**src/rtl/debug_pkg.sv**
```systemverilog
// debug_pkg
// Shared definitions for the debug pager: segment width and the hex digit to
// seven-segment lookup. Segment encoding is active-high, bit order gfedcba
// (bit 6 = g, bit 0 = a); callers invert for active-low drive.
package debug_pkg;

  localparam int SEG_W = 7;

  function automatic logic [SEG_W-1:0] hex_to_seg(input logic [3:0] nib);
    logic [SEG_W-1:0] seg;
    case (nib)
      4'h0:    seg = 7'h3F;
      4'h1:    seg = 7'h06;
      4'h2:    seg = 7'h5B;
      4'h3:    seg = 7'h4F;
      4'h4:    seg = 7'h66;
      4'h5:    seg = 7'h6D;
      4'h6:    seg = 7'h7D;
      4'h7:    seg = 7'h07;
      4'h8:    seg = 7'h7F;
      4'h9:    seg = 7'h67;
      4'hA:    seg = 7'h77;
      4'hB:    seg = 7'h7C;
      4'hC:    seg = 7'h39;
      4'hD:    seg = 7'h5E;
      4'hE:    seg = 7'h79;
      default: seg = 7'h71;
    endcase
    return seg;
  endfunction

endpackage

```
**src/rtl/key_debounce.sv**
```systemverilog
// key_debounce
// Conditions a raw, bouncing, active-low push-button into a single-cycle
// press pulse: 2-flop synchronizer, consecutive-cycle debouncer, and a
// falling-edge detector on the debounced level.
//
// Ports:
//   clk    in   clock, all state on the rising edge
//   rst    in   asynchronous reset, active-low
//   key_n  in   raw button, active-low, asynchronous to clk
//   pulse  out  one-cycle pulse per accepted press (stable 1->0)
module key_debounce #(
  parameter int CYCLES = 250000
) (
  input  logic clk,
  input  logic rst,
  input  logic key_n,
  output logic pulse
);

  localparam int CW = (CYCLES > 1) ? $clog2(CYCLES) : 1;
  localparam logic [CW-1:0] CNT_LAST = CW'(CYCLES - 1);

  if (CYCLES < 1) begin : g_cfg_err
    $error("key_debounce: CYCLES must be at least 1");
  end

  logic          sync1_q, sync1_d;
  logic          sync2_q, sync2_d;
  logic          stable_q, stable_d;
  logic [CW-1:0] cnt_q, cnt_d;
  logic          pulse_q, pulse_d;

  always_comb begin
    sync1_d  = key_n;
    sync2_d  = sync1_q;
    stable_d = stable_q;
    cnt_d    = '0;
    pulse_d  = 1'b0;
    // Counter only runs while the synchronized input disagrees with the
    // accepted level; any agreeing cycle restarts the qualification window.
    if (sync2_q != stable_q) begin
      if (cnt_q == CNT_LAST) begin
        stable_d = sync2_q;
        // Only a high-to-low transition is a press; release is silent.
        pulse_d  = stable_q;
      end else begin
        cnt_d = cnt_q + CW'(1);
      end
    end
  end

  always_ff @(posedge clk or negedge rst) begin
    if (!rst) begin
      sync1_q  <= 1'b1;
      sync2_q  <= 1'b1;
      stable_q <= 1'b1;
      cnt_q    <= '0;
      pulse_q  <= 1'b0;
    end else begin
      sync1_q  <= sync1_d;
      sync2_q  <= sync2_d;
      stable_q <= stable_d;
      cnt_q    <= cnt_d;
      pulse_q  <= pulse_d;
    end
  end

  assign pulse = pulse_q;

endmodule

```
**src/rtl/debug_pager.sv**
```systemverilog
// debug_pager
// Pages a bank of 8-bit debug registers onto a multi-digit seven-segment
// display. Each page shows DIGITS/2 registers as hex. Pages advance on a
// debounced button press and/or on a periodic auto tick; a hold input
// freezes the captured register snapshot while still allowing paging.
//
// Ports:
//   clk         in   clock, all state on the rising edge
//   rst         in   asynchronous reset, active-low
//   regs_in     in   8*NUM_REGS, register i at [8i+7:8i]
//   step_n      in   raw push-button, active-low, may bounce
//   auto_en     in   enable timed page advance (level)
//   hold        in   freeze displayed snapshot (level)
//   seg_n       out  7*DIGITS active-low segments, digit d at [7d+6:7d], gfedcba
//   page        out  current page index
//   step_pulse  out  one-cycle pulse per accepted press
module debug_pager
  import debug_pkg::*;
#(
  parameter int  NUM_REGS        = 8,
  parameter int  DIGITS          = 4,
  parameter int  DEBOUNCE_CYCLES = 250000,
  parameter int  AUTO_TICKS      = 25000000,
  localparam int PAGES           = (DIGITS > 0) ? (2 * NUM_REGS / DIGITS) : 1,
  localparam int RPP             = DIGITS / 2,
  localparam int PW              = (PAGES > 1) ? $clog2(PAGES) : 1
) (
  input  logic                      clk,
  input  logic                      rst,
  input  logic [8*NUM_REGS-1:0]     regs_in,
  input  logic                      step_n,
  input  logic                      auto_en,
  input  logic                      hold,
  output logic [SEG_W*DIGITS-1:0]   seg_n,
  output logic [PW-1:0]             page,
  output logic                      step_pulse
);

  localparam int ACW = (AUTO_TICKS > 1) ? $clog2(AUTO_TICKS) : 1;
  localparam logic [ACW-1:0] TICK_LAST = ACW'(AUTO_TICKS - 1);
  localparam logic [PW-1:0]  PAGE_LAST = PW'(PAGES - 1);
  // Every digit shows "0" out of reset.
  localparam logic [SEG_W*DIGITS-1:0] SEG_RST = {DIGITS{~hex_to_seg(4'h0)}};

  if (DIGITS < 2 || (DIGITS % 2) != 0 || NUM_REGS < 1 ||
      ((2 * NUM_REGS) % DIGITS) != 0) begin : g_cfg_err
    $error("debug_pager: DIGITS must be even and divide 2*NUM_REGS");
  end

  if (AUTO_TICKS < 1 || DEBOUNCE_CYCLES < 1) begin : g_cnt_err
    $error("debug_pager: AUTO_TICKS and DEBOUNCE_CYCLES must be at least 1");
  end

  logic [ACW-1:0]            auto_cnt_q, auto_cnt_d;
  logic [PW-1:0]             page_q, page_d;
  logic [8*NUM_REGS-1:0]     snap_q, snap_d;
  logic [SEG_W*DIGITS-1:0]   seg_n_q, seg_n_d;
  logic                      auto_tick;
  logic                      advance;

  key_debounce #(
    .CYCLES (DEBOUNCE_CYCLES)
  ) u_key (
    .clk   (clk),
    .rst   (rst),
    .key_n (step_n),
    .pulse (step_pulse)
  );

  // Page word: first register of the page lands in the most significant
  // byte, so the display reads left-to-right in register order.
  function automatic logic [SEG_W*DIGITS-1:0] render(
    input logic [8*NUM_REGS-1:0] snap,
    input logic [PW-1:0]         pg
  );
    logic [4*DIGITS-1:0]     word;
    logic [SEG_W*DIGITS-1:0] segs;
    word = '0;
    for (int k = 0; k < RPP; k++) begin
      word[8*(RPP-1-k) +: 8] = snap[8*(int'(pg)*RPP + k) +: 8];
    end
    for (int d = 0; d < DIGITS; d++) begin
      segs[SEG_W*d +: SEG_W] = ~hex_to_seg(word[4*d +: 4]);
    end
    return segs;
  endfunction

  always_comb begin
    auto_tick = auto_en && (auto_cnt_q == TICK_LAST);

    // A press restarts the auto interval so the next timed advance comes a
    // full period after the manual one.
    if (!auto_en || step_pulse || auto_tick) begin
      auto_cnt_d = '0;
    end else begin
      auto_cnt_d = auto_cnt_q + ACW'(1);
    end

    // OR rather than sum: a press landing on a tick moves one page only.
    advance = step_pulse || auto_tick;
    page_d  = page_q;
    if (advance) begin
      page_d = (page_q == PAGE_LAST) ? '0 : page_q + PW'(1);
    end

    snap_d  = hold ? snap_q : regs_in;

    // Rendered from the registered snapshot and page, giving two cycles of
    // latency from regs_in and one from a page change.
    seg_n_d = render(snap_q, page_q);
  end

  always_ff @(posedge clk or negedge rst) begin
    if (!rst) begin
      auto_cnt_q <= '0;
      page_q     <= '0;
      snap_q     <= '0;
      seg_n_q    <= SEG_RST;
    end else begin
      auto_cnt_q <= auto_cnt_d;
      page_q     <= page_d;
      snap_q     <= snap_d;
      seg_n_q    <= seg_n_d;
    end
  end

  assign seg_n = seg_n_q;
  assign page  = page_q;

endmodule

```
**config.mk**
```make
export PLATFORM = ihp-sg13g2
export DESIGN_NAME = debug_pager
export DESIGN_NICKNAME = d
export VERILOG_FILES = /design/src/rtl/debug_pkg.sv /design/src/rtl/key_debounce.sv /design/src/rtl/debug_pager.sv
export SDC_FILE = /design/constraint.sdc
export NUM_CORES = 1
export LEC_CHECK = 0
export ABC_AREA = 1
export CAP_MARGIN = 15
export CORE_AREA = 30 30 185 188
export DETAILED_ROUTE_END_ITERATION = 8
export DIE_AREA = 0 0 215 218
export DONT_BUFFER_PORTS = 1
export MAX_ROUTING_LAYER = Metal4
export PLACE_DENSITY_LB_ADDON = 0.05
export SLEW_MARGIN = 20
export SYNTH_ARGS = -nofsm -noshare
export SYNTH_HDL_FRONTEND = slang
export SYNTH_SLANG_ARGS = --single-unit
```
**constraint.sdc**
```tcl
create_clock -name clk -period 2.2 [get_ports clk]
set_clock_uncertainty 0.1 [all_clocks]
set_input_delay 0.33 -clock clk [delete_from_list [all_inputs] [get_ports clk]]
set_output_delay 0.33 -clock clk [all_outputs]
set_load 0.03 [all_outputs]
```
==> Word level (Yosys, flattened, before mapping) <==
Memories as Yosys holds them, arrays and structs flattened.
Cells that the tools add are included.
{ "classes": {"n_addsub": 4, "eq_ne": 4, "shifts": 2, "mux": 6, "bitwise_logic": 4, "reduce_logical": 6} }
{ "ops": {"columns": ["cell", "count"], "rows": [
  ["$shiftx A64 B7 Y8", 1],
  ["$shiftx A64 B8 Y8", 1],
  ["$mux W18", 2],
  ["$not A7 Y7", 4],
  ["$add A25 B1 Y25 const B", 1],
  ["$eq A25 B25 Y1 const B", 1],
  ["$mux W25", 1],
  ["$add A18 B1 Y18 const B", 1],
  ["$eq A18 B18 Y1 const B", 1],
  ["$add A3 B1 Y4 const B", 1],
  ["$logic_or A1 B1 Y1", 3],
  ["$add A2 B1 Y2 const B", 1],
  ["$eq A2 B2 Y1 const B", 1],
  ["$mux W1", 2],
  ["$mux W2", 1],
  ["$reduce_and A2 Y1", 1],
  ["$logic_and A1 B1 Y1", 1],
  ["$logic_not A1 Y1", 1],
  ["$ne A1 B1 Y1", 1]
]} }
{ "totals": {"reg_bits": 141, "romBits": 448, "input_bits": 69, "out_inout_bits": 31, "elab_cells": 39, "n_memories": 4} }
{ "mem_list": {"columns": ["name", "words", "word_bits", "rd", "rd_ports_with_merged_regs", "write_ports", "line_no", "text"], "rows": [
  ["(no name shown)", 16, 7, 1, 0, 0, "debug_pkg.sv:11", "case (nib)"],
  ["(no name shown)", 16, 7, 1, 0, 0, "debug_pkg.sv:11", null],
  ["(no name shown)", 16, 7, 1, 0, 0, "debug_pkg.sv:11", null],
  ["(no name shown)", 16, 7, 1, 0, 0, "debug_pkg.sv:11", null]
]} }

==> Logic depth before layout (Yosys ltp) <==
Gate-level depths: netlist (run 1).
{ "depth": {"depth_word": 4, "depth_mapped": 14, "ltp_nobuf": 14} }

==> Cells and area by module <==
From an unflattened synthesis (run 1), not the netlist that was laid out.
{ "unflattened": {"hier_cells": 695, "hier_area_um2": 11793.2} }
{ "by_module_without_submodules": {"columns": ["mod", "instances", "cells_per_inst", "area_per_inst_um2", "seq_area_each_um2"], "rows": [
  ["debug_pager", 1, 589, 10007.9, 5829.7],
  ["key_debounce", 1, 106, 1785.4, 1077.8]
]} }

==> Worst setup path before layout (run 1) <==
OpenSTA, ideal clock, no wires.
{ "synth_timing": {"kind": "flip-flop to flip-flop", "from": "reg auto_cnt_q[0]", "to": "reg auto_cnt_q[24]", "setup_ns": 0.121, "arrival_ns": 1.318, "t_required_ns": 1.979, "slack_ns": 0.662, "stages_incl_launch_ff": 10, "path_buffers": 0, "period_less_slack_ns": 1.538, "cell_sequence": "dfrbpq_1 -> nand3_1 -> nor3_2 -> nand4_1 -> nor3_2 -> nand4_1 -> nor3_2 -> nand3_1 -> nand2_1 -> nor2b_1"} }
{ "synth_between": {"elab_chain_len": 4, "word_cells_on_any_way": 5, "cone_classes": "1 x add/sub; 1 x eq/ne; 1 x mux; 2 x reduce/logical"} }
{ "synth_lines": {"columns": ["element", "line_no", "text"], "rows": [
  ["start, declared", "debug_pager.sv:54", "logic [ACW-1:0] auto_cnt_q, auto_cnt_d;"],
  ["start signal, assigned", "debug_pager.sv:120", "auto_cnt_q <= auto_cnt_d;"],
  ["parallel branches: the longest is 3 deep, another holds $add A25 B1 Y25", null, null],
  ["$mux W25 *", "debug_pager.sv:93", "if (!auto_en || step_pulse || auto_tick) begin"],
  ["named net auto_cnt_d[24]", "debug_pager.sv:54", null]
]} }
Mark *: on every way through the listed nets, which the timed path passes.
A chain may end at the register's enable or synchronous reset.

==> Worst setup path in the final report (run 1) <==
{ "layout_timing": {"from": "reg page_q[1] (netlist: page[1])", "to": "reg seg_n_q[3] (netlist: seg_n[3])"} }
{ "layout_between": {"elab_chain_len": 4} }
{ "layout_lines": {"columns": ["element", "line_no", "text"], "rows": [
  ["start, declared", "debug_pager.sv:55", "logic [PW-1:0] page_q, page_d;"],
  ["start signal, assigned", "debug_pager.sv:121", "page_q <= page_d;"],
  ["$add A3 B1 Y4", "debug_pager.sv:80", "word[8*(RPP-1-k) +: 8] = snap[8*(int'(pg)*RPP + k) +: 8];"],
  ["$shiftx A64 B8 Y8", "debug_pager.sv:80", null],
  ["$mem_v2 Z16 W7", null, null],
  ["$not A7 Y7", "debug_pager.sv:83", "segs[SEG_W*d +: SEG_W] = ~hex_to_seg(word[4*d +: 4]);"],
  ["named net seg_n_d[3]", "debug_pager.sv:57", "logic [SEG_W*DIGITS-1:0] seg_n_q, seg_n_d;"],
  ["end signal, assigned", "debug_pager.sv:123", "seg_n_q <= seg_n_d;"],
  ["end, declared", "debug_pager.sv:57", null]
]} }
The timed path passes the listed nets, and every way through them passes these cells.

==> impl_summary.log, run 1 <==
[metrics] setup repair after global routing missed its margin: no
[metrics] number of global-route vias before repair: 5,189
[metrics] final antenna-violating net count: 0
[metrics] Worst Hold Slack: -37.4 ps
[metrics] Period Utilization, post-route: 0.856
[metrics] main combinational cell family by area after synthesis: simple AND/OR/NAND/NOR gates
[metrics] flops & latches, synth: 141
[metrics] R2R Path Start: page[1]
[metrics] count of unique library cells instantiated by Yosys: 25
[metrics] post-CTS setup buffers: 0
[metrics] Seq/Total Area, Yosys: 0.584
[metrics] filler cell count: 1,187
[metrics] total number of placement rows: 41
[metrics] Worst-Margin Slew: 318 ps
[metrics] worst setup path startpoint: page[1]
[metrics] biggest fanout along the worst timing path: 8
[metrics] area added between synthesis and finish: 22.7%
[metrics] NumNets Final: 887
[metrics] number of remaining DRC errors: 0
[metrics] IO Pins: 100
[metrics] compound-gate portion of the synthesized area: 0.0783
[metrics] cells after synthesis: 701
[metrics] max-fanout violation count: 2
[metrics] synthesized area divided by synthesized cell count: 16.9 sq um
[metrics] fmax: 531 MHz
[metrics] library cell used as clock root buffer: sg13g2_buf_8
[metrics] Hold/Removal Path Class: input pin to flip-flop
[metrics] ratio of cells with drive above 1 in the final layout: 0.0820
[metrics] H-tree depth reported by CTS: 5
[metrics] crit start category: flip-flop
[metrics] number of endpoints with negative hold slack in the final report: 17
[metrics] commonest non-fill, non-tap cells in the layout: sg13g2_dfrbpq_1 (141), sg13g2_inv_1 (108), sg13g2_nor2_1 (98)
[metrics] Iter 0 DRT Violations: 224
[metrics] core area: 0.0240 sq mm
[metrics] final critical path time including I/O delays and setup: 1880 ps
[metrics] wire length of the first global-routing pass: 34,600 microns
[metrics] leftover overflow at the end of global routing: 0
[metrics] final wirelength: 22,700 microns
[metrics] vertical die dimension: 218 microns
[metrics] critical path start-end classification: flip-flop to flip-flop
[metrics] end point of the critical path: seg_n[3]
[metrics] Overall Global Routing Usage: 0.0889
[metrics] leading cell type in the layout, fill and taps excluded: sg13g2_dfrbpq_1
[metrics] Max-Cap Viols: 0
[metrics] TAP cells: 0
[metrics] overall power of the completed layout: 7280 uW
[metrics] DIE AREA: 0.0469 sq mm
[metrics] count of synthesis-stage warnings from yosys: 1
[metrics] reg2reg path depth: 11
[metrics] peak supply drop: 7760 uV
[metrics] endpoints failing setup: 0
[metrics] area fraction in and, or, nand and nor cells after synthesis: 0.201
[metrics] clock slew at reported path FFs: 30 ps
[metrics] total vias in the final route: 5,053
[metrics] buffers added on ports: 0
[metrics] CP arrival: 2030 ps
[metrics] setup slack of the most critical reg-to-reg path: 320 ps
[metrics] vias per cell: 6.10
[metrics] combined area of all synthesized cells: 0.0118 sq mm
[metrics] PwrDens: 501 mW/mm^2
[metrics] FF-to-FF End: seg_n[3]
[metrics] violations in the final reports: hold timing, fanout limit
[metrics] floorplan die width: 215 microns
[metrics] final max-slew violation count: 0
[metrics] hold depth: 1
[metrics] total clock buffers created by CTS: 49
[metrics] Critical Path Sink Type: flip-flop
[metrics] mean routed wirelength per cell: 27.4 microns
[metrics] number of clock sinks: 141
[metrics] share of cell area taken by muxes after synthesis: 0.0736
[metrics] # diodes: 0
[metrics] max-slew headroom at the worst pin: 0.873
[metrics] Mapped Nets: 770
[metrics] number of antenna violations at the first check in global routing: 0
[metrics] final estimated routing congestion in global placement: 0.665
[metrics] fraction of synthesized cell area in xor and xnor cells: 0.00491
[metrics] worst endpoint required time: 2350 ps
[metrics] initial cell density of the core: 0.494
[metrics] largest net degree at the start of global routing: 142
[metrics] Leakage: 0.705 uW
[metrics] result of the run: finished, violations left
[metrics] setup TNS: 0 ps
[metrics] Post-DP HPWL: 15,800 microns
[metrics] detailed-router iteration count before antenna repair: 5
[metrics] insertion delay of the later-clocked pin in the worst-skew pair: 370 ps
[metrics] clock tree from TritonCTS: done
[metrics] number of buffers between clock root and the deepest sink: 3
[layout make-up]
cell class              instances  area (sq um)  area share
repair buffers                 88          1280      0.0878
inverters                      96           524      0.0361
clock buffers                  49          1500       0.104
clock inverters                13          70.8     0.00487
multi-input cells             442          4240       0.292
flip-flops and latches        141          6910       0.476
[flip-flops by register name, summed over array words and instances, names as in the netlist]
signal / flops
auto_cnt_q: 25
u_key.sync1_q: 1
u_key.cnt_q: 18
seg_n: 28
u_key.pulse: 1
u_key.stable_q: 1
snap_q: 64
u_key.sync2_q: 1
page: 2
[cells by family (layout without fill, tap and decap cells)]
family,after synthesis,count (layout)
XOR/XNOR,4,4
buffers and inverters,118,246
flip-flops,141,141
AO/OA/AOI/OAI,99,99
AND/OR/NAND/NOR,291,291
multiplexers,48,48
[Yosys cell counts]
library cell       n  share of area
sg13g2_and2_1      1        0.00077
sg13g2_xor2_1      1         0.0012
sg13g2_nor2_1     98          0.060
sg13g2_a21oi_1    53          0.041
sg13g2_nor2b_1     5         0.0038
sg13g2_xnor2_1     3         0.0037
sg13g2_nand3_1    25          0.019
sg13g2_nor2b_2     4         0.0043
sg13g2_a221oi_1    2         0.0025
sg13g2_dfrbpq_1  141           0.58
sg13g2_inv_2       1        0.00061
sg13g2_buf_1      22          0.013
sg13g2_nor4_1      7         0.0064
sg13g2_nand2_2     5         0.0046
sg13g2_and3_1      1         0.0011
sg13g2_inv_1      95          0.044
sg13g2_a22oi_1    10         0.0092
sg13g2_nand2b_1    2         0.0015
sg13g2_o21ai_1    34          0.026
sg13g2_nor3_2      4         0.0055
sg13g2_nor3_1     37          0.028
sg13g2_nor2_2      4         0.0037
sg13g2_mux2_1     48          0.074
sg13g2_nand4_1     6         0.0055
sg13g2_nand2_1    92          0.056
[metal layers]
| metal | vias up | wire (microns) | GRT usage |
|---|---|---|---|
| Metal5 | - | 0 | - |
| Metal4 | 0 | 495 | 0.00129 |
| Metal3 | 104 | 10100 | 0.102 |
| Metal2 | 2292 | 12100 | 0.160 |
| Metal1 | 2657 | - | - |
[power by group]
group	internal (uW)	switching, uW	total, uW
logic	188	183	372
clock network	2170	922	3090
registers	3670	137	3810
total	6030	1240	7280
[metrics by stage]
step / cell area (sq um) / hold slack (ps) / setup slack, ps / util / std cells
floorplan: 11800 / 83.6 / 662 / - / 701
global placement: 11800 / 85.0 / 408 / 0.493 / 697
detailed placement: 11800 / 85.0 / 337 / 0.493 / 697
CTS: 14500 / 1.04 / 345 / 0.604 / 826
global route: 14500 / 3.05 / 156 / 0.606 / 829
finish: 14500 / -37.4 / 317 / 0.606 / 829
[how the worst min path moves through the flow]
stage	endpoint	slack, ps	from
4_1_cts	snap_q[38]	1	hold
3_3_place_gp	u_key.sync2_q	90	u_key.sync1_q
2_1_floorplan	u_key.sync2_q	80	u_key.sync1_q
6_report	snap_q[44]	-40	hold
5_1_grt	snap_q[34]	3	hold
3_5_place_dp	u_key.sync2_q	90	u_key.sync1_q
[worst max-delay path: stages (launching register included)]
cell and delay, ps:
sg13g2_dfrbpq_1 270, sg13g2_inv_1 160, sg13g2_buf_1 200, sg13g2_buf_1 200, sg13g2_nand3_1 160, sg13g2_nand2_1 130
sg13g2_inv_1 80, sg13g2_nor2_1 150, sg13g2_inv_1 60, sg13g2_a21oi_1 120, sg13g2_nor2_1 60, sg13g2_a21oi_1 60
[what timing repair did]
| item | in CTS | in global routing |
|---|---|---|
| gates resized for setup | 0 | 0 |
| hold buffers | 67 | 3 |
| hold endpoints to repair | 65 | 13 |
(Power assumes the default switching activity.)
==> inputs of run 2 (changes only) <==
--- a/config.mk
+++ b/config.mk
@@ -5,11 +5,10 @@
 export SDC_FILE = /design/constraint.sdc
 export NUM_CORES = 1
 export LEC_CHECK = 0
-export ABC_AREA = 1
 export CAP_MARGIN = 15
-export CORE_AREA = 30 30 185 188
+export CORE_AREA = 30 30 187 190
 export DETAILED_ROUTE_END_ITERATION = 8
-export DIE_AREA = 0 0 215 218
+export DIE_AREA = 0 0 217 220
 export DONT_BUFFER_PORTS = 1
 export MAX_ROUTING_LAYER = Metal4
 export PLACE_DENSITY_LB_ADDON = 0.05
==> run 2 against run 1 <==
  * The run still ends with hold timing, fanout limit unresolved
  * Final cell count down 18%
  * Global-route usage down 0.64 points
  * Clock-buffer cell count unchanged
  * Routed wire length down 7.1%
  * Non-clock buffer count down 4
  * Core utilization down 2.7 points
  * Sequential share of layout area up 0.42 points
  * Register-to-register slack better by 160 ps
  * Total power down 0.15%
  * Clock power about the same
  * Fmax up 9.4%
  * Critical endpoint is now auto_cnt_q[19]
  * Largest power group unchanged
  * Highest routed layer unchanged
==> impl_summary.log, run 2 <==
[metrics] max-slew headroom at the worst pin: 0.866 (-0.00671)
[metrics] TAP cells: 0 (unchanged)
[metrics] instance area at placement: 0.0118 sq mm (-0.38%)
[metrics] Iter 0 DRT Violations: 191 (-15%)
[metrics] library cell used as clock root buffer: sg13g2_buf_8
[metrics] Sw Ratio: 0.165 (-0.00595)
[metrics] max-fanout violation count: 1 (-1)
[metrics] Pint: 6070 uW (+0.57%)
[metrics] total clock buffers created by CTS: 49 (unchanged)
[metrics] total number of placement rows: 42 (+2.4%)
[metrics] biggest fanout along the worst timing path: 8 (unchanged)
[metrics] final antenna-violating net count: 0 (unchanged)
[metrics] combined area of all synthesized cells: 0.0120 sq mm (+1.6%)
[metrics] count of cells resized by post-cts repair: 0 (unchanged)
[metrics] number of antenna violations at the first check in global routing: 0 (unchanged)
[metrics] Leakage: 0.780 uW (+11%)
[metrics] CP arrival: 1870 ps (-160 ps)
[metrics] Largest stage delay, worst path: 280 ps (about the same)
[metrics] commonest non-fill, non-tap cells in the layout: sg13g2_dfrbpq_1 (141), sg13g2_nor2_1 (69), sg13g2_dlygate4sd3_1 (65)
[metrics] Switch Pwr: 1200 uW (-3.6%)
[metrics] count of synthesis-stage warnings from yosys: 1 (unchanged)
[metrics] final max-slew violation count: 0 (unchanged)
[metrics] most numerous cell on the critical path: sg13g2_buf_1
[metrics] result of the run: finished, violations left
[metrics] area added between synthesis and finish: 19.7%
[metrics] Metal2 wire length: 11,400 microns (-5.6%)
[metrics] sum of buffers and inverters on the critical path: 2 (-3)
[metrics] number of endpoints with negative hold slack in the final report: 7 (-10)
[metrics] combinational share of power: 0.051 (about the same)
[metrics] critical path depth: 7 (-4)
[metrics] flops & latches, synth: 141 (unchanged)
[metrics] IO Pins: 100 (unchanged)
[metrics] clock tree from TritonCTS: done
[metrics] NumNets Final: 734 (-17%)
[metrics] dominant cell type by area after synthesis: sg13g2_dfrbpq_1
[metrics] Clk network pwr share: 0.424 (about the same)
[metrics] final critical path time including I/O delays and setup: 1720 ps (-162 ps)
[metrics] Critical Path Sink Type: flip-flop
[metrics] setup repair after global routing missed its margin: no
[metrics] number of buffers between clock root and the deepest sink: 3 (unchanged)
[metrics] leading cell type in the layout, fill and taps excluded: sg13g2_dfrbpq_1
[metrics] mean routed wirelength per cell: 31.2 microns (+14%)
[metrics] cells after synthesis: 566 (-19%)
[metrics] worst endpoint required time: 2350 ps (about the same)
[metrics] reg2reg path depth: 7 (-4)
[metrics] Worst Hold Slack: -16.2 ps (+21.2 ps)
[metrics] clock slew at reported path FFs: 20 ps (about the same)
[metrics] crit start category: flip-flop
[metrics] Slowest cell on crit path: sg13g2_nand4_1
[metrics] Seq/Total Area, Yosys: 0.575 (-0.00935)
[metrics] Post-DP HPWL: 14,400 microns (-9.0%)
[metrics] # diodes: 0 (unchanged)
[metrics] filler cell count: 1,196 (+0.76%)
[metrics] share of the synthesized area in the top cell type: 0.575 (-0.00935)
[metrics] register containing the most flip-flops in the final layout: snap_q
[metrics] ratio of cells with drive above 1 in the final layout: 0.0917 (+0.00969)
[metrics] fmax: 581 MHz (+9.4%)
[metrics] vertical die dimension: 220 microns (+0.92%)
[metrics] routed wl Metal4: 117 microns (-76%)
[metrics] flip-flop count of the largest register after layout: 64 (unchanged)
[metrics] detailed-router iteration count before antenna repair: 4 (-1)
[metrics] floorplan die width: 217 microns (+0.93%)
[metrics] Overall Global Routing Usage: 0.0825 (-0.00642)
[metrics] sequential power share: 0.526 (+0.002)
[metrics] number of global-route vias before repair: 4,652 (-10%)
[metrics] setup TNS: 0 ps (unchanged)
[metrics] final wirelength: 21,100 microns (-7.1%)
[metrics] final estimated routing congestion in global placement: 0.658 (-0.96%)
[metrics] initial cell density of the core: 0.484 (-0.00993)
[metrics] peak supply drop: 3490 uV (-55%)
[metrics] number of clock sinks: 141 (unchanged)
[metrics] Worst-Margin Slew: 335 ps (+16.8 ps)
[metrics] Max-Cap Viols: 0 (unchanged)
[metrics] vias per cell: 6.43 (+5.5%)
[metrics] total length of routed Metal3 wires: 9570 microns (-5.4%)
[metrics] leftover overflow at the end of global routing: 0 (unchanged)
[metrics] post-CTS setup buffers: 0 (unchanged)
[metrics] buffers added on ports: 0 (unchanged)
[metrics] core area: 0.0248 sq mm (+3.7%)
[metrics] DIE AREA: 0.0477 sq mm (+1.9%)
[metrics] Final Instance Area: 0.0144 sq mm (-0.87%)
[metrics] Period Utilization, post-route: 0.782 (-0.0737)
[metrics] Hold/Removal Path Class: input pin to asynchronous set/reset pin
[metrics] CTS hold repair buffers: 65 (-3.0%)
[metrics] PwrDens: 505 mW/mm^2 (+0.74%)
[metrics] Critical Path, Cell by Cell: nand4_1 -> nor3_2 -> and4_1 -> nand2b_1 -> buf_1 -> buf_1 -> nor2_1
[metrics] endpoints failing setup: 0 (unchanged)
[metrics] insertion delay of the later-clocked pin in the worst-skew pair: 370 ps (about the same)
[metrics] H-tree depth reported by CTS: 5 (unchanged)
[metrics] largest net degree at the start of global routing: 142 (unchanged)
[metrics] violations in the final reports: hold timing, fanout limit
[metrics] Top FF cell, synth: sg13g2_dfrbpq_1
[metrics] wire length of the first global-routing pass: 32,400 microns (-6.3%)
[metrics] Mapped Nets: 635 (-18%)
[metrics] top-count cell post-synth: sg13g2_dfrbpq_1
[metrics] synthesized area divided by synthesized cell count: 21.2 sq um (+26%)
[metrics] total vias in the final route: 4,346 (-14%)
[metrics] critical path start-end classification: flip-flop to flip-flop
[metrics] category of cells accounting for the largest share of critical-path delay: simple AND/OR/NAND/NOR gates
[metrics] most instantiated cells after synthesis: sg13g2_dfrbpq_1 (141), sg13g2_nor2_1 (69), sg13g2_mux2_1 (64), sg13g2_inv_1 (25), sg13g2_nand2_1 (24)
[metrics] count of unique library cells instantiated by Yosys: 35 (+40%)
[metrics] largest cells by area after synthesis: sg13g2_dfrbpq_1 (57%), sg13g2_mux2_1 (9.7%), sg13g2_mux4_1 (5.1%)
[metrics] number of remaining DRC errors: 0 (unchanged)
[run 2: cell count changes after synthesis, moves of 17 or more]
cell            before  now
sg13g2_inv_1        95   25
sg13g2_nand2_1      92   24
sg13g2_a21oi_1      53   10
sg13g2_nor2_1       98   69
sg13g2_nor3_1       37    8
sg13g2_xor2_1        1   23
sg13g2_xnor2_1       3   20
[run 2: cell type report]
class	instances	area (sq um)	share of cell area
Timing Repair Buffer	84	1210	0.0841
Sequential cell	141	6910	0.480
Clock inverter	13	70.8	0.00492
Clock buffer	49	1500	0.105
Inverter	26	143	0.00996
Multi-Input combinational cell	363	4560	0.317
[run 2: logic make-up (layout without fill, tap and decap cells)]
| kind of cell | count (synthesis) | count (layout) | synth area share |
|---|---|---|---|
| AOI/OAI and AO/OA | 44 | 44 | 0.0359 |
| xor gates and xnor gates | 43 | 43 | 0.0519 |
| buffers and inverters | 62 | 172 | 0.0463 |
| DFF | 141 | 141 | 0.575 |
| muxes | 80 | 80 | 0.147 |
| and+or+nand+nor | 196 | 196 | 0.144 |
[run 2: worst paths after layout]
check	startpoint	to	slack (ps)
max in group asynchronous	rst	seg_n[16]	1870
setup reg to reg	auto_cnt_q[0]	auto_cnt_q[19]	480
setup / recovery	auto_cnt_q[0]	auto_cnt_q[19]	480
hold reg to reg	u_key.sync1_q	u_key.sync2_q	100
min in group clk	hold	snap_q[21]	10
hold / removal	rst	snap_q[45]	-20
[run 2: metrics by stage]
step | total power, uW | instances | setup WS [ps] | hold slack [ps] | util
after global routing | 7490 | 676 | 284 | 28.7 | 0.579
after CTS | 7310 | 676 | 463 | 27.8 | 0.579
final | 7270 | 676 | 480 | -16.2 | 0.579
after detailed placement | 4140 | 549 | 463 | 88.3 | 0.473
after global placement | 4130 | 549 | 532 | 90.9 | 0.473
after floorplan | 4080 | 566 | 883 | 83.6 | -
[run 2: per-layer routing]
layer | track usage | vias to the layer above | share of wire
Metal1 | - | 2278 | -
Metal2 | 0.146 | 2037 | 0.54
Metal3 | 0.0971 | 31 | 0.45
Metal4 | 0 | 0 | 0.0055
Metal5 | - | - | 0
[run 2: power groups by stage]
stage,clock [uW],sequential (uW),combinational [uW]
CTS,3120,3820,367
global route,3250,3840,401
floorplan,0,3810,269
detailed placement,0,3850,288
global placement,0,3850,283
finish,3080,3820,369
==> inputs of run 3 (changes only) <==
==> constraint.sdc (replaced) <==
create_clock -name clk -period 1.8 [get_ports clk]
set_clock_uncertainty 0.1 [all_clocks]
set_input_delay 0.27 -clock clk [delete_from_list [all_inputs] [get_ports clk]]
set_output_delay 0.27 -clock clk [all_outputs]
set_load 0.03 [all_outputs]
==> run 3 against run 2 <==
  * The flow still finishes with violations (hold timing, fanout limit)
  * Sequential share of layout area shrank 1.4 points
  * Non-clock buffer count grew 27
  * Global-route usage is essentially flat
  * Combinational power grew 39%
  * Die area is the same
  * Routed wire length grew 0.59%
  * Fmax grew 13%
  * Design area grew 3.0%
  * Sequential power grew 22%
  * Sequential cell count is the same
  * Final cell count grew 4.0%
==> impl_summary.log, run 3 (synthesis results as in run 2) <==
[metrics] Hold/Removal Path Class: input pin to asynchronous set/reset pin
[metrics] DIE AREA: 0.0477 sq mm (unchanged)
[metrics] CP arrival: 1680 ps (-190 ps)
[metrics] flip-flop count of the largest register after layout: 64 (unchanged)
[metrics] buffers added on ports: 0 (unchanged)
[metrics] total clock buffers created by CTS: 49 (unchanged)
[metrics] library cell used as clock root buffer: sg13g2_buf_8
[metrics] insertion delay of the later-clocked pin in the worst-skew pair: 370 ps (about the same)
[metrics] Metal2 wire length: 11,700 microns (+2.3%)
[metrics] routed wl Metal4: 170 microns (+45%)
[metrics] final max-slew violation count: 0 (unchanged)
[metrics] peak supply drop: 6820 uV (+95%)
[metrics] floorplan die width: 217 microns (unchanged)
[metrics] clock slew at reported path FFs: 20 ps (about the same)
[metrics] clock tree from TritonCTS: done
[metrics] initial cell density of the core: 0.484 (unchanged)
[metrics] # diodes: 0 (unchanged)
[metrics] endpoints failing setup: 0 (unchanged)
[metrics] category of cells accounting for the largest share of critical-path delay: buffers and inverters
[metrics] setup slack of the most critical reg-to-reg path: 270 ps (-210 ps)
[metrics] leading cell type in the layout, fill and taps excluded: sg13g2_dfrbpq_1
[metrics] number of global-route vias before repair: 4,762 (+2.4%)
[metrics] top routing layer in use: Metal4
[metrics] number of endpoints with negative hold slack in the final report: 67 (+60)
[metrics] NumNets Final: 761 (+3.7%)
[metrics] final wirelength: 21,200 microns (+0.59%)
[metrics] final core utilization: 0.597 (+0.0174)
[metrics] R2R Path Start: page[0]
[metrics] Overall Global Routing Usage: 0.0823 (-0.000139)
[metrics] fmax: 655 MHz (+13%)
[metrics] number of remaining DRC errors: 0 (unchanged)
[metrics] number of clock sinks: 141 (unchanged)
[metrics] setup ws final: 273 ps (-206 ps)
[metrics] final antenna-violating net count: 0 (unchanged)
[metrics] Largest stage delay, worst path: 320 ps (+40 ps)
[metrics] filler cell count: 1,183 (-1.1%)
[metrics] mean routed wirelength per cell: 30.2 microns (-3.3%)
[metrics] number of placed instances, taps included: 549 (unchanged)
[metrics] area added between synthesis and finish: 23.3%
[metrics] result of the run: finished, violations left
[metrics] register containing the most flip-flops in the final layout: snap_q
[metrics] sum of buffers and inverters on the critical path: 2 (unchanged)
[metrics] TAP cells: 0 (unchanged)
[metrics] max-slew headroom at the worst pin: 0.886 (+0.0199)
[metrics] largest net degree at the start of global routing: 142 (unchanged)
[metrics] violations in the final reports: hold timing, fanout limit
[metrics] final estimated routing congestion in global placement: 0.653 (-0.87%)
[metrics] Leakage: 0.754 uW (-3.2%)
[metrics] FF-to-FF End: seg_n[8]
[metrics] ratio of cells with drive above 1 in the final layout: 0.0910 (-0.000678)
[metrics] core area: 0.0248 sq mm (unchanged)
[metrics] instance area at placement: 0.0118 sq mm (about the same)
[metrics] Final Instance Area: 0.0148 sq mm (+3.0%)
[metrics] total length of routed Metal3 wires: 9380 microns (-2.0%)
[metrics] wire length of the first global-routing pass: 32,700 microns (+0.73%)
[metrics] commonest non-fill, non-tap cells in the layout: sg13g2_dfrbpq_1 (141), sg13g2_dlygate4sd3_1 (90), sg13g2_nor2_1 (69)
[metrics] number of buffers between clock root and the deepest sink: 3 (unchanged)
[metrics] post-layout instance count excluding filler cells: 703 (+4.0%)
[metrics] leftover overflow at the end of global routing: 0 (unchanged)
[metrics] max-fanout violation count: 1 (unchanged)
[metrics] setup TNS: 0 ps (unchanged)
[metrics] Max-Cap Viols: 0 (unchanged)
[metrics] Worst-Margin Slew: 285 ps (-50.0 ps)
[metrics] Period Utilization, post-route: 0.848 (+0.0662)
[metrics] vias per cell: 6.32 (-1.7%)
[metrics] Iter 0 DRT Violations: 190 (-0.52%)
[metrics] number of antenna violations at the first check in global routing: 0 (unchanged)
[metrics] Critical Path Sink Type: flip-flop
[metrics] PwrDens: 602 mW/mm^2 (+19%)
[metrics] detailed-router iteration count before antenna repair: 4 (unchanged)
[metrics] total vias in the final route: 4,441 (+2.2%)
[metrics] Critical Path, Cell by Cell: buf_2 -> mux4_1 -> buf_1 -> nor2_1 -> a22oi_1 -> nand2_1
[metrics] biggest fanout along the worst timing path: 7 (-1)
[metrics] H-tree depth reported by CTS: 5 (unchanged)
[metrics] vertical die dimension: 220 microns (unchanged)
[metrics] Slowest cell on crit path: sg13g2_mux4_1
[metrics] final critical path time including I/O delays and setup: 1530 ps (-194 ps)
[metrics] IO Pins: 100 (unchanged)
[metrics] crit start category: flip-flop
[metrics] critical path start-end classification: flip-flop to flip-flop
[metrics] post-place setup slack: 189 ps (-274 ps)
[metrics] Worst Hold Slack: -69.1 ps (-52.9 ps)
[metrics] total number of placement rows: 42 (unchanged)
[metrics] setup repair after global routing missed its margin: no
[metrics] Post-DP HPWL: 14,400 microns (+0.12%)
[metrics] worst endpoint required time: 1950 ps (-400 ps)
[metrics] reg2reg path depth: 6 (-1)
[run 3: cell types whose count changed in the layout (fill, tap and decap cells not counted), sizes merged]
cell / before / now
buf: 68 / 70
dlygate4sd3: 65 / 90
[run 3: repair_timing]
item,in CTS,in global routing
resized for setup,0,0
endpoints found under the hold margin,67,2
hold buffers,89,1
setup buffers,0,2
setup endpoints to repair,0,2
[run 3: worst max path at each step]
stage | from | to | slack (ps) | cells past startpoint
2_1_floorplan | page[0] | seg_n[14] | 480 | 7
4_1_cts | auto_cnt_q[0] | auto_cnt_q[8] | 180 | 6
3_5_place_dp | auto_cnt_q[0] | auto_cnt_q[8] | 190 | 6
5_1_grt | auto_cnt_q[0] | auto_cnt_q[8] | 140 | 7
6_report | page[0] | seg_n[8] | 270 | 6
3_3_place_gp | auto_cnt_q[0] | auto_cnt_q[8] | 270 | 6
[run 3: routing by layer]
layer	GRT usage	up-vias
Metal1	-	2342
Metal2	0.148	2051
Metal3	0.0949	48
Metal4	0.000734	0
Metal5	-	-
[run 3: per-stage QoR]
stage / total power (uW) / hold slack, ps
final: 8930 / -69.1
after global placement: 5050 / 92.1
after detailed placement: 5060 / 91.8
after global routing: 9210 / -15.7
after floorplan: 4990 / 83.6
after CTS: 8970 / 0.0281
[run 3: final cells by class]
class / count / area (sq um) / area share
multi-input cells: 363 / 4560 / 0.307
repair buffers: 111 / 1640 / 0.111
clock inverters: 13 / 70.8 / 0.00477
clock buffers: 49 / 1500 / 0.101
flip-flops and latches: 141 / 6910 / 0.466
inverters: 26 / 143 / 0.00967
[run 3: where the power goes]
part	total [uW]	switching, uW	internal, uW
clock	3750	1100	2650
combinational	513	194	318
sequential	4670	170	4500
total	8930	1460	7470
[run 3: worst register-to-register path: stages (launching register included)]
cell and delay, ps:
sg13g2_dfrbpq_1 310, sg13g2_buf_2 250, sg13g2_mux4_1 330, sg13g2_buf_1 140
sg13g2_nor2_1 130, sg13g2_a22oi_1 100, sg13g2_nand2_1 40
